[config.mk]
export PLATFORM = asap7
export DESIGN_NAME = alu_rr_sched_flat
export DESIGN_NICKNAME = d
export VERILOG_FILES = /design/src/rtl/alu_rr_sched_if.sv /design/src/rtl/alu_rr_sched.sv /design/src/flat_wrapper.sv
export SDC_FILE = /design/constraint.sdc
export NUM_CORES = 1
export LEC_CHECK = 0
export BUFFER_PORTS_ARGS = -buffer_cell BUFx2_ASAP7_75t_R
export CORE_UTILIZATION = 50
export CORNER = BC
export DETAILED_ROUTE_END_ITERATION = 8
export PLACE_DENSITY = 0.93
export SLEW_MARGIN = 20
export SYNTH_ARGS = -nofsm -noshare
export SYNTH_HDL_FRONTEND = slang
export SYNTH_SLANG_ARGS = --single-unit
[constraint.sdc]
# times in ps, capacitances in fF
create_clock -name clk -period 266 [get_ports clk]
set_input_delay 13.3 -clock clk [delete_from_list [all_inputs] [get_ports clk]]
set_output_delay 13.3 -clock clk [all_outputs]
set_load 5 [all_outputs]
[src/rtl/alu_rr_sched_if.sv]
// Bundles the requester, ALU and result signals of alu_rr_sched.
// master: operand sources / ALU / result consumer side.
// slave:  the scheduler itself.
//   start0/1, count0/1     job open request and beat count
//   valid0/1, a*, b*, instr* operand beats; ready0/1 accept; done0/1 job end
//   alu_A/alu_B/alu_instr  to ALU; alu_F combinational result back
//   res_valid/data/id      registered result; gnt_cnt0/1 accepted-beat counters
interface alu_rr_sched_if #(
    parameter int unsigned DW = 8,
    parameter int unsigned CW = 8
);
    logic          start0, start1;
    logic [CW-1:0] count0, count1;
    logic          valid0, valid1;
    logic [DW-1:0] a0, a1, b0, b1;
    logic [3:0]    instr0, instr1;
    logic          ready0, ready1;
    logic          done0, done1;
    logic [DW-1:0] alu_A, alu_B;
    logic [3:0]    alu_instr;
    logic [DW-1:0] alu_F;
    logic          res_valid;
    logic [DW-1:0] res_data;
    logic          res_id;
    logic [15:0]   gnt_cnt0, gnt_cnt1;

    modport master (
        output start0, start1, count0, count1, valid0, valid1,
               a0, a1, b0, b1, instr0, instr1, alu_F,
        input  ready0, ready1, done0, done1, alu_A, alu_B, alu_instr,
               res_valid, res_data, res_id, gnt_cnt0, gnt_cnt1
    );

    modport slave (
        input  start0, start1, count0, count1, valid0, valid1,
               a0, a1, b0, b1, instr0, instr1, alu_F,
        output ready0, ready1, done0, done1, alu_A, alu_B, alu_instr,
               res_valid, res_data, res_id, gnt_cnt0, gnt_cnt1
    );
endinterface

[src/rtl/alu_rr_sched.sv]
// Two-requester round-robin scheduler in front of one combinational ALU.
// Each requester opens a job (start + count) and streams operand beats; the
// granted beat is muxed onto the ALU and its result registered with the
// requester ID one cycle later. done pulses alongside the last result.
// Ports: clk, rst_n (async active-low), bus (alu_rr_sched_if.slave).
// Optional feature macro: ALU_GNT_CNT_EN enables the per-requester
// accepted-beat counters gnt_cnt0/1; otherwise they read 0.
module alu_rr_sched #(
    parameter int unsigned DW = 8,
    parameter int unsigned CW = 8
) (
    input  logic           clk,
    input  logic           rst_n,
    alu_rr_sched_if.slave  bus
);
    typedef enum logic {IDLE = 1'b0, ACTIVE = 1'b1} state_t;

    state_t        st_q [2];
    state_t        st_d [2];
    logic [CW-1:0] rem_q [2];
    logic [CW-1:0] rem_d [2];
    logic [1:0]    done_q, done_d;
    logic          last_q, last_d;
    logic          res_valid_q, res_valid_d;
    logic [DW-1:0] res_data_q, res_data_d;
    logic          res_id_q, res_id_d;

    logic [1:0]    start, valid, elig, gnt;
    logic [CW-1:0] count [2];

    assign start    = {bus.start1, bus.start0};
    assign valid    = {bus.valid1, bus.valid0};
    assign count[0] = bus.count0;
    assign count[1] = bus.count1;

    // Round-robin grant: on contention the requester not granted last wins.
    always_comb begin
        elig[0] = (st_q[0] == ACTIVE) & valid[0];
        elig[1] = (st_q[1] == ACTIVE) & valid[1];
        gnt     = elig;
        if (elig == 2'b11) begin
            gnt = last_q ? 2'b01 : 2'b10;
        end
    end

    assign bus.ready0    = gnt[0];
    assign bus.ready1    = gnt[1];
    assign bus.alu_A     = gnt[0] ? bus.a0 : (gnt[1] ? bus.a1 : DW'(0));
    assign bus.alu_B     = gnt[0] ? bus.b0 : (gnt[1] ? bus.b1 : DW'(0));
    assign bus.alu_instr = gnt[0] ? bus.instr0 : (gnt[1] ? bus.instr1 : 4'd0);

    // Next state for both job FSMs and the result register.
    always_comb begin
        done_d      = 2'b00;
        last_d      = last_q;
        res_valid_d = |gnt;
        res_data_d  = res_data_q;
        res_id_d    = res_id_q;
        for (int i = 0; i < 2; i++) begin
            st_d[i]  = st_q[i];
            rem_d[i] = rem_q[i];
            case (st_q[i])
                IDLE: begin
                    if (start[i]) begin
                        if (count[i] != CW'(0)) begin
                            st_d[i]  = ACTIVE;
                            rem_d[i] = count[i];
                        end else begin
                            done_d[i] = 1'b1;
                        end
                    end
                end
                ACTIVE: begin
                    if (gnt[i]) begin
                        rem_d[i] = rem_q[i] - CW'(1);
                        if (rem_q[i] == CW'(1)) begin
                            st_d[i]   = IDLE;
                            done_d[i] = 1'b1;
                        end
                    end
                end
            endcase
        end
        if (|gnt) begin
            res_data_d = bus.alu_F;
            res_id_d   = gnt[1];
            last_d     = gnt[1];
        end
    end

    // State register; reset leaves last_gnt at 1 so requester 0 wins first.
    always_ff @(posedge clk or negedge rst_n) begin
        if (!rst_n) begin
            for (int i = 0; i < 2; i++) begin
                st_q[i]  <= IDLE;
                rem_q[i] <= CW'(0);
            end
            done_q      <= 2'b00;
            last_q      <= 1'b1;
            res_valid_q <= 1'b0;
            res_data_q  <= DW'(0);
            res_id_q    <= 1'b0;
        end else begin
            for (int i = 0; i < 2; i++) begin
                st_q[i]  <= st_d[i];
                rem_q[i] <= rem_d[i];
            end
            done_q      <= done_d;
            last_q      <= last_d;
            res_valid_q <= res_valid_d;
            res_data_q  <= res_data_d;
            res_id_q    <= res_id_d;
        end
    end

    assign bus.done0     = done_q[0];
    assign bus.done1     = done_q[1];
    assign bus.res_valid = res_valid_q;
    assign bus.res_data  = res_data_q;
    assign bus.res_id    = res_id_q;

`ifdef ALU_GNT_CNT_EN
    logic [15:0] cnt_q [2];

    // Accepted-beat counters, free-running with natural wrap.
    always_ff @(posedge clk or negedge rst_n) begin
        if (!rst_n) begin
            cnt_q[0] <= 16'd0;
            cnt_q[1] <= 16'd0;
        end else begin
            for (int i = 0; i < 2; i++) begin
                if (gnt[i]) begin
                    cnt_q[i] <= cnt_q[i] + 16'd1;
                end
            end
        end
    end

    assign bus.gnt_cnt0 = cnt_q[0];
    assign bus.gnt_cnt1 = cnt_q[1];
`else
    assign bus.gnt_cnt0 = 16'd0;
    assign bus.gnt_cnt1 = 16'd0;
`endif
endmodule
[src/flat_wrapper.sv]
// flat-port wrapper written by rule: the top's interface ports become plain ports
module alu_rr_sched_flat 
#(
    parameter int unsigned DW = 8,
    parameter int unsigned CW = 8
)
  (clk, rst_n, bus_start0, bus_start1, bus_count0, bus_count1, bus_valid0, bus_valid1, bus_a0, bus_a1, bus_b0, bus_b1, bus_instr0, bus_instr1, bus_alu_F, bus_ready0, bus_ready1, bus_done0, bus_done1, bus_alu_A, bus_alu_B, bus_alu_instr, bus_res_valid, bus_res_data, bus_res_id, bus_gnt_cnt0, bus_gnt_cnt1);
  alu_rr_sched_if #(.DW(DW), .CW(CW)) bus_i ();
  input  logic clk;
  input  logic rst_n;
  input wire logic [$bits(bus_i.start0)-1:0] bus_start0;
  input wire logic [$bits(bus_i.start1)-1:0] bus_start1;
  input wire logic [$bits(bus_i.count0)-1:0] bus_count0;
  input wire logic [$bits(bus_i.count1)-1:0] bus_count1;
  input wire logic [$bits(bus_i.valid0)-1:0] bus_valid0;
  input wire logic [$bits(bus_i.valid1)-1:0] bus_valid1;
  input wire logic [$bits(bus_i.a0)-1:0] bus_a0;
  input wire logic [$bits(bus_i.a1)-1:0] bus_a1;
  input wire logic [$bits(bus_i.b0)-1:0] bus_b0;
  input wire logic [$bits(bus_i.b1)-1:0] bus_b1;
  input wire logic [$bits(bus_i.instr0)-1:0] bus_instr0;
  input wire logic [$bits(bus_i.instr1)-1:0] bus_instr1;
  input wire logic [$bits(bus_i.alu_F)-1:0] bus_alu_F;
  output wire logic [$bits(bus_i.ready0)-1:0] bus_ready0;
  output wire logic [$bits(bus_i.ready1)-1:0] bus_ready1;
  output wire logic [$bits(bus_i.done0)-1:0] bus_done0;
  output wire logic [$bits(bus_i.done1)-1:0] bus_done1;
  output wire logic [$bits(bus_i.alu_A)-1:0] bus_alu_A;
  output wire logic [$bits(bus_i.alu_B)-1:0] bus_alu_B;
  output wire logic [$bits(bus_i.alu_instr)-1:0] bus_alu_instr;
  output wire logic [$bits(bus_i.res_valid)-1:0] bus_res_valid;
  output wire logic [$bits(bus_i.res_data)-1:0] bus_res_data;
  output wire logic [$bits(bus_i.res_id)-1:0] bus_res_id;
  output wire logic [$bits(bus_i.gnt_cnt0)-1:0] bus_gnt_cnt0;
  output wire logic [$bits(bus_i.gnt_cnt1)-1:0] bus_gnt_cnt1;
  assign bus_i.start0 = bus_start0;
  assign bus_i.start1 = bus_start1;
  assign bus_i.count0 = bus_count0;
  assign bus_i.count1 = bus_count1;
  assign bus_i.valid0 = bus_valid0;
  assign bus_i.valid1 = bus_valid1;
  assign bus_i.a0 = bus_a0;
  assign bus_i.a1 = bus_a1;
  assign bus_i.b0 = bus_b0;
  assign bus_i.b1 = bus_b1;
  assign bus_i.instr0 = bus_instr0;
  assign bus_i.instr1 = bus_instr1;
  assign bus_i.alu_F = bus_alu_F;
  assign bus_ready0 = bus_i.ready0;
  assign bus_ready1 = bus_i.ready1;
  assign bus_done0 = bus_i.done0;
  assign bus_done1 = bus_i.done1;
  assign bus_alu_A = bus_i.alu_A;
  assign bus_alu_B = bus_i.alu_B;
  assign bus_alu_instr = bus_i.alu_instr;
  assign bus_res_valid = bus_i.res_valid;
  assign bus_res_data = bus_i.res_data;
  assign bus_res_id = bus_i.res_id;
  assign bus_gnt_cnt0 = bus_i.gnt_cnt0;
  assign bus_gnt_cnt1 = bus_i.gnt_cnt1;
  alu_rr_sched #(.DW(DW), .CW(CW)) u_core (.clk(clk), .rst_n(rst_n), .bus(bus_i));
endmodule
; ---- After elaboration in Yosys (flattened, before gate mapping)
; Index checks and enable logic that the tools add are counted.
[totals]
reg_bits = 31
in_bits = 70
output_inout_bits = 66
wordCells = 65
[classes]
n_addsub = 2
n_eq_ne = 9
mux = 36
bitwise = 4
reduce_logical = 5
[op_table]
columns = operator, count
row1 = two-way mux 8 bit, 10
row2 = one-hot mux 8 bit (2 select lines), 2
row3 = "== test 8 x 1 -> 1 bit, second input constant", 2
row4 = two-way mux 1 bit, 16
row5 = nonzero test 8 bit, 2
row6 = "subtractor 8 x 1 -> 8 bit, second input constant", 2
row7 = two-way mux 4 bit, 2
row8 = "!= test 2 bit, second input constant", 4
row9 = one-hot mux 1 bit (2 select lines), 4
row10 = AND reduction 3 bit, 2
row11 = two-way mux 2 bit, 2
row12 = "!= test 2 x 1 -> 1 bit, second input constant", 2
row13 = bitwise AND 1 bit, 2
row14 = "== test 2 bit, second input constant", 1
row15 = inverter 1 bit, 2
row16 = OR reduction 2 bit, 1

; ---- Longest topological paths before layout
; Gate-level depths: netlist of run 1.
[logic_depth]
word_depth = 5
mapped_depth = 7
depth_no_buf = 5

; ---- Worst setup path after synthesis of run 1
; Ideal clock, no wire load.
[synth_timing]
kind = reg-to-output
start = register u_core.st_q[1] (netlist name)
end = output port bus_alu_A[0]
arrival_time_ps = 172.6
t_required_ps = 252.7
slack_ps = 80.1
stages_incl_launch_ff = 8
path_buffers = 3
path_cell_list = DFFASRHQNx1 BUFx3 INVx3 NAND2x1 BUFx3 NOR2x1 BUFx3 AO22x1
[synth_via]
elab_cells_between_ends = 5
classes_between = 1 x eq/ne / 3 x mux / 1 x bitwise
[synth_rtl]
columns = item, line
row1 = "start, declared", alu_rr_sched.sv:18  ; state_t st_q [2];
row2 = "start signal, assigned by index", alu_rr_sched.sv:105  ; st_q[i] <= st_d[i];
row3 = bitwise AND 1 bit (*), alu_rr_sched.sv:38  ; elig[0] = (st_q[0] == ACTIVE) & valid[0];
row4 = == test 2 bit, alu_rr_sched.sv:41  ; if (elig == 2'b11) begin
row5 = two-way mux 2 bit (*), alu_rr_sched.sv:41
row6 = via bus_ready0, flat_wrapper.sv:24  ; output wire logic [$bits(bus_i.ready0)-1:0] bus_ready0;
row7 = two-way mux 8 bit (*), alu_rr_sched.sv:48  ; assign bus.alu_A = gnt[0] ? bus.a0 : (gnt[1] ? bus.a1 : DW'(0));
row8 = "end, declared", flat_wrapper.sv:28  ; output wire logic [$bits(bus_i.alu_A)-1:0] bus_alu_A;
; The timed path passes the listed nets; every way through them passes the cells marked *.

; ---- Worst setup path in the final report of run 1
[layout_timing]
start = register u_core.st_q[1] (netlist name)
end = output port bus_alu_A[4]
[layout_via]
elab_chain_cells = 5
[layout_lines]
columns = item, line
row1 = bitwise AND 1 bit (*), alu_rr_sched.sv:38
row2 = == test 2 bit, alu_rr_sched.sv:41
row3 = two-way mux 2 bit (*), alu_rr_sched.sv:41
row4 = two-way mux 8 bit, alu_rr_sched.sv:48
row5 = two-way mux 8 bit (*), alu_rr_sched.sv:48
; Every way passes the cells marked *; elsewhere a longest branch is shown, timed or not.

==> results of run 1 <==
state kept, by name (all words and copies together) (netlist names):
signal	flops
u_core.bus.res_data	8
u_core.bus.res_id	1
u_core.bus.res_valid	1
u_core.done_q	2
u_core.last_q	1
u_core.rem_q	16
u_core.st_q	2
path summary, 6_finish.rpt:
kind	start	end
setup / recovery	u_core.st_q[1]	bus_alu_A[4]
hold / removal	bus_count1[1]	u_core.rem_q[1]
setup reg to reg	u_core.st_q[1]	u_core.rem_q[13]
hold reg to reg	u_core.bus.res_id	u_core.bus.res_id
max in group asynchronous	rst_n	u_core.rem_q[6]
min in group asynchronous	rst_n	u_core.rem_q[4]
worst register-to-register path, stage delays in order, from the launching register on:
cell and delay (ps):
DFFASRHQNx1 52, BUFx3 28, AND2x2 27, OAI21x1 10, OAI21x1 45, OA21x2 31
OAI21x1 9
synth_stat cells (4+ instances only):
| library cell | number |
|---|---|
| BUFx2 | 38 |
| DFFASRHQNx1 | 31 |
| INVx1 | 26 |
| AO22x1 | 24 |
| AND3x1 | 21 |
| AO21x1 | 21 |
| OAI21x1 | 13 |
| AOI21x1 | 9 |
| OR4x1 | 7 |
| NAND2x1 | 6 |
| AND2x2 | 5 |
| AND4x1 | 5 |
| BUFx3 | 5 |
| NOR2x1 | 5 |
| OA211x2 | 5 |
| OA21x2 | 5 |
| AO221x1 | 4 |
| OR3x1 | 4 |
metal layers:
metal	GRT usage (%)	wire, um
M3	18.0	350
M7	0	0
M2	19.9	245
M4	4.05	109
M6	0	0
M5	5.34	63
cell families after synthesis:
logic type	synth area share, %
AO/OA/AOI/OAI	31.1
other	0.282
buffers and inverters	14.6
flip-flops	37.9
AND/OR/NAND/NOR	16.2
timing repair:
action                                  CTS  global route
hold endpoints to repair                 51             5
hold buffers                             30             4
endpoints found under the setup margin    0            20
gates resized for setup                   0             1
power by group:
part           total (W)  switching [W]  internal (W)
Sequential      0.000258      0.0000509      0.000207
Clock           0.000124      0.0000677     0.0000558
Combinational   0.000336       0.000187      0.000149
metrics by stage:
stage	total power, W	setup WS, ps
floorplan	0.000528	80.1
global placement	0.000579	51.5
detailed placement	0.000584	47.1
CTS	0.000714	1.62
global route	0.000740	2.36
finish	0.000717	12.2
final cells by class:
| class | count | area [sq um] | share of cell area (%) |
|---|---|---|---|
| Clock inverter | 2 | 0.175 | 0.406 |
| Clock buffer | 6 | 0.598 | 1.39 |
| Tap cell | 56 | 1.63 | 3.79 |
| Multi-Input combinational cell | 138 | 14.7 | 34.1 |
| Inverter | 27 | 1.21 | 2.81 |
| Sequential cell | 31 | 11.8 | 27.3 |
| Tie cell | 63 | 2.76 | 6.40 |
| Timing Repair Buffer | 140 | 10.2 | 23.8 |
==> reports/summary.txt, run 1 <==
number of global-route vias before repair -> 2723
Skew-Pair Late Insertion Delay -> 38 ps
Synth cell types -> 26
Die W -> 9.88 um
outcome -> finished, final reports clean
Initial DRC Count -> 94
total negative slack -> 0 ps
total core area -> 59.2 sq um
Worst-path clk slew -> 25 ps
Worst Setup Start Kind -> flip-flop
worst-path maximum fanout -> 24
fin util -> 72.8%
Tmin final -> 254 ps
Synth area leaders -> DFFASRHQNx1 (38%), AO22x1 (10%), BUFx2 (8.9%)
global-route usage over all layers -> 9.60%
P per Cell Area -> 16700 nW/um^2
Rel. slew slack -> 64.0%
Highest Clock Rate -> 3940 MHz
std cell rows -> 28
area leader, netlist -> DFFASRHQNx1
vias per cell -> 6.21
PortBufs -> 103
Setup Buffers After CTS -> 0
mapped cell area -> 31.0 sq um
total CTS buffers -> 5
CP Buf/Inv Count -> 2
Leak -> 20.6 nW
gpl congestion -> 0.534
Area growth syn-to-layout -> 38.9%
Slowest cell on crit path -> DFFASRHQNx1
first-pass GRT wire length -> 1220 um
Top Ports -> 136
Final period util -> 95.4%
CTS tree -> built
Synth Instances -> 242
average size of a mapped cell -> 0.128 sq um
Post-synth top flop -> DFFASRHQNx1
CTS HTree Levels -> 2
nets -> 476
R2R cell count -> 6
placed instance area -> 39.8 sq um
Die Height -> 9.88 um
Antenna Cells -> 0
VDD IR max -> 4.17 mV
yosys warns -> 1
Max Slew Vio Count -> 0
Seq/Total Area, Yosys -> 37.9%
WL per Instance -> 1.66 um
Hold Path Depth -> 3
most frequent cells in the layout -> BUFx2 (142), TIELOx1 (32), DFFASRHQNx1 (31), TIEHIx1 (31), INVx1 (26)
DRT Pass-1 Iters -> 4
initial core utilization -> 52.4%
final wirelength -> 768 um
DRC errors left -> 0
root buf cell -> BUFx2
largest net degree at the start of global routing -> 32
Inst Count DP -> 421
Crit path max-delay family -> simple AND/OR/NAND/NOR gates
Crit. path cell count -> 5
most common cell after layout, fill and taps aside -> BUFx2
Design Area, Final -> 43.1 sq um
CP Capture Type -> output port
# setup viols final -> 0
Worst Path Required -> 253 ps
Overflow after GRT -> 0
Final Hold Vio Count -> 0
fin cells -> 463
share of layout cells above drive strength 1 -> 41.0%
R2R setup slack -> 51 ps
Worst EP arrival -> 240 ps
critical-path cell list -> INVx3, AND3x1, NOR2x1, AO22x1, BUFx2
Fillers -> 304
Least-Margin Pin Slew -> 115 ps
max cap viols -> 0
Worst Hold Class -> in2reg
clock sinks -> 31
Worst path max stage delay -> 52 ps
clk buf depth -> 2
Async SR Flop Fraction -> 100%
WHS -> 1.96 ps
Post-DRT Antenna Nets -> 0
CP Class -> reg2out
Die Area -> 97.6 sq um
post-DP HPWL -> 606 um
post-route clock skew -> 3.41 ps
area share of the largest cell type after synthesis -> 37.9%
vias -> 2875
register bit total from synthesis -> 31
unrepaired setup endpoints after global routing -> no
Power figures use the tool's default switching activity.
==> run 2: changes to the inputs <==
--- a/config.mk
+++ b/config.mk
@@ -6,11 +6,11 @@
 export NUM_CORES = 1
 export LEC_CHECK = 0
 export BUFFER_PORTS_ARGS = -buffer_cell BUFx2_ASAP7_75t_R
-export CORE_UTILIZATION = 50
+export CORE_UTILIZATION = 51
 export CORNER = BC
+export CTS_BUF_LIST = BUFx8_ASAP7_75t_R
 export DETAILED_ROUTE_END_ITERATION = 8
-export PLACE_DENSITY = 0.93
-export SLEW_MARGIN = 20
+export PLACE_DENSITY = 0.95
 export SYNTH_ARGS = -nofsm -noshare
 export SYNTH_HDL_FRONTEND = slang
 export SYNTH_SLANG_ARGS = --single-unit
==> reports/summary.txt, run 2 (synthesis results as in run 1) <==
nets -> 455
Top Ports -> 136
Die Height -> 9.80 um
outcome -> finished, final reports clean
critical-path cell list -> INVx3, AND3x1, NOR2x1, AO22x1, BUFx2
Post-DRT Antenna Nets -> 0
VDD IR max -> 5.34 mV
CP Buf/Inv Count -> 2
Worst path max stage delay -> 48 ps
post-DP HPWL -> 609 um
Inst Count DP -> 421
CP Capture Type -> output port
WL per Instance -> 1.71 um
Tmin final -> 248 ps
Worst Path Required -> 253 ps
Crit path max-delay family -> simple AND/OR/NAND/NOR gates
M4 Wirelength -> 98 um
Worst EP arrival -> 235 ps
Die Area -> 96.0 sq um
Max Slew Vio Count -> 0
Overflow after GRT -> 0
DRT Pass-1 Iters -> 4
Worst-path clk slew -> 11 ps
largest reg by FF count -> u_core.rem_q
initial core utilization -> 53.1%
Area growth syn-to-layout -> 35.0%
CTS tree -> built
Setup Buffers After CTS -> 0
CTS HTree Levels -> 2
most frequent cells in the layout -> BUFx2 (116), TIELOx1 (32), DFFASRHQNx1 (31), TIEHIx1 (31), INVx1 (26)
Least-Margin Pin Slew -> 115 ps
Final period util -> 93.2%
worst-path maximum fanout -> 24
placed instance area -> 39.8 sq um
Highest Clock Rate -> 4030 MHz
global-route usage over all layers -> 9.70%
CP Class -> reg2out
first-pass GRT wire length -> 1210 um
vias -> 2814
Leak -> 20.0 nW
fin cells -> 442
largest net degree at the start of global routing -> 32
Slowest cell on crit path -> DFFASRHQNx1
P per Cell Area -> 17900 nW/um^2
post-route clock skew -> 1.65 ps
gpl congestion -> 0.520
vias per cell -> 6.37
total core area -> 58.4 sq um
PortBufs -> 103
Rel. slew slack -> 64.2%
DRC errors left -> 0
Skew-Pair Late Insertion Delay -> 36 ps
Initial DRC Count -> 95
number of global-route vias before repair -> 2643
clk buf depth -> 2
Die W -> 9.80 um
# setup viols final -> 0
final wirelength -> 757 um
Antenna Cells -> 0
unrepaired setup endpoints after global routing -> no
wire length on M3 -> 337 um
top routing layer used -> M5
std cell rows -> 28
clock sinks -> 31
Worst Hold Class -> in2reg
most common cell after layout, fill and taps aside -> BUFx2
root buf cell -> BUFx8
Worst Setup Start Kind -> flip-flop
share of layout cells above drive strength 1 -> 37.8%
M2 Wirelength -> 245 um
Fillers -> 302
Final Hold Vio Count -> 0
total negative slack -> 0 ps
Design Area, Final -> 41.9 sq um
total CTS buffers -> 5
max reg flops -> 16
max cap viols -> 0
## run 2: cell type report
class | count | area, sq um | share of cell area, %
multi-input combinational | 138 | 14.7 | 35.1
sequential | 31 | 11.8 | 28.1
timing repair buffer | 119 | 8.72 | 20.8
tie | 63 | 2.76 | 6.58
tap | 56 | 1.63 | 3.90
inverter | 27 | 1.21 | 2.89
clock buffer | 5 | 0.875 | 2.09
clock inverter | 3 | 0.233 | 0.557
## run 2: routing by layer
| metal | GRT usage, % | vias to the layer above |
|---|---|---|
| M7 | 0 | - |
| M6 | 0 | 0 |
| M5 | 6.16 | 0 |
| M4 | 3.64 | 80 |
| M3 | 18.3 | 266 |
| M2 | 19.8 | 1418 |
| M1 | - | 1050 |
## run 2: power breakdown
part / internal (W) / switching [W] / total [W]
Clock: 0.0000906 / 0.0000695 / 0.000160
Combinational: 0.000144 / 0.000186 / 0.000329
Sequential: 0.000208 / 0.0000501 / 0.000259
Total: 0.000443 / 0.000305 / 0.000748
## run 2: final timing paths
kind,startpoint,end,slack (ps),cells after the start
worst max-delay path,u_core.st_q[1],bus_alu_instr[0],18,5
worst min-delay path,bus_alu_F[1],u_core.bus.res_data[1],2,3
worst max register to register,u_core.st_q[1],u_core.rem_q[13],52,6
worst min register to register,u_core.bus.res_id,u_core.bus.res_id,40,1
max in group asynchronous,rst_n,u_core.last_q,215,2
min in group asynchronous,rst_n,u_core.rem_q[6],4,2
## run 2: timing repair
item | 4_1_cts | 5_1_grt
gates resized for setup | 0 | 1
setup endpoints to repair | 0 | 20
hold endpoints to repair | 42 | 0
hold buffers | 13 | 0
## run 2: worst min-delay path, cell delays in order
cell and delay, ps:
BUFx2 10, BUFx2 12, AO21x1 14
## run 2: per-stage QoR
| stage | hold WS, ps | util, % | total power [W] | setup WS (ps) |
|---|---|---|---|---|
| after floorplan | -12.5 | - | 0.000528 | 80.1 |
| after global placement | 28.4 | 68.1 | 0.000579 | 50.9 |
| after detailed placement | 28.4 | 68.1 | 0.000585 | 45.9 |
| after CTS | 2.31 | 71.7 | 0.000749 | 5.98 |
| after global routing | 1.99 | 71.8 | 0.000773 | 9.67 |
| final | 2.38 | 71.8 | 0.000748 | 18.1 |
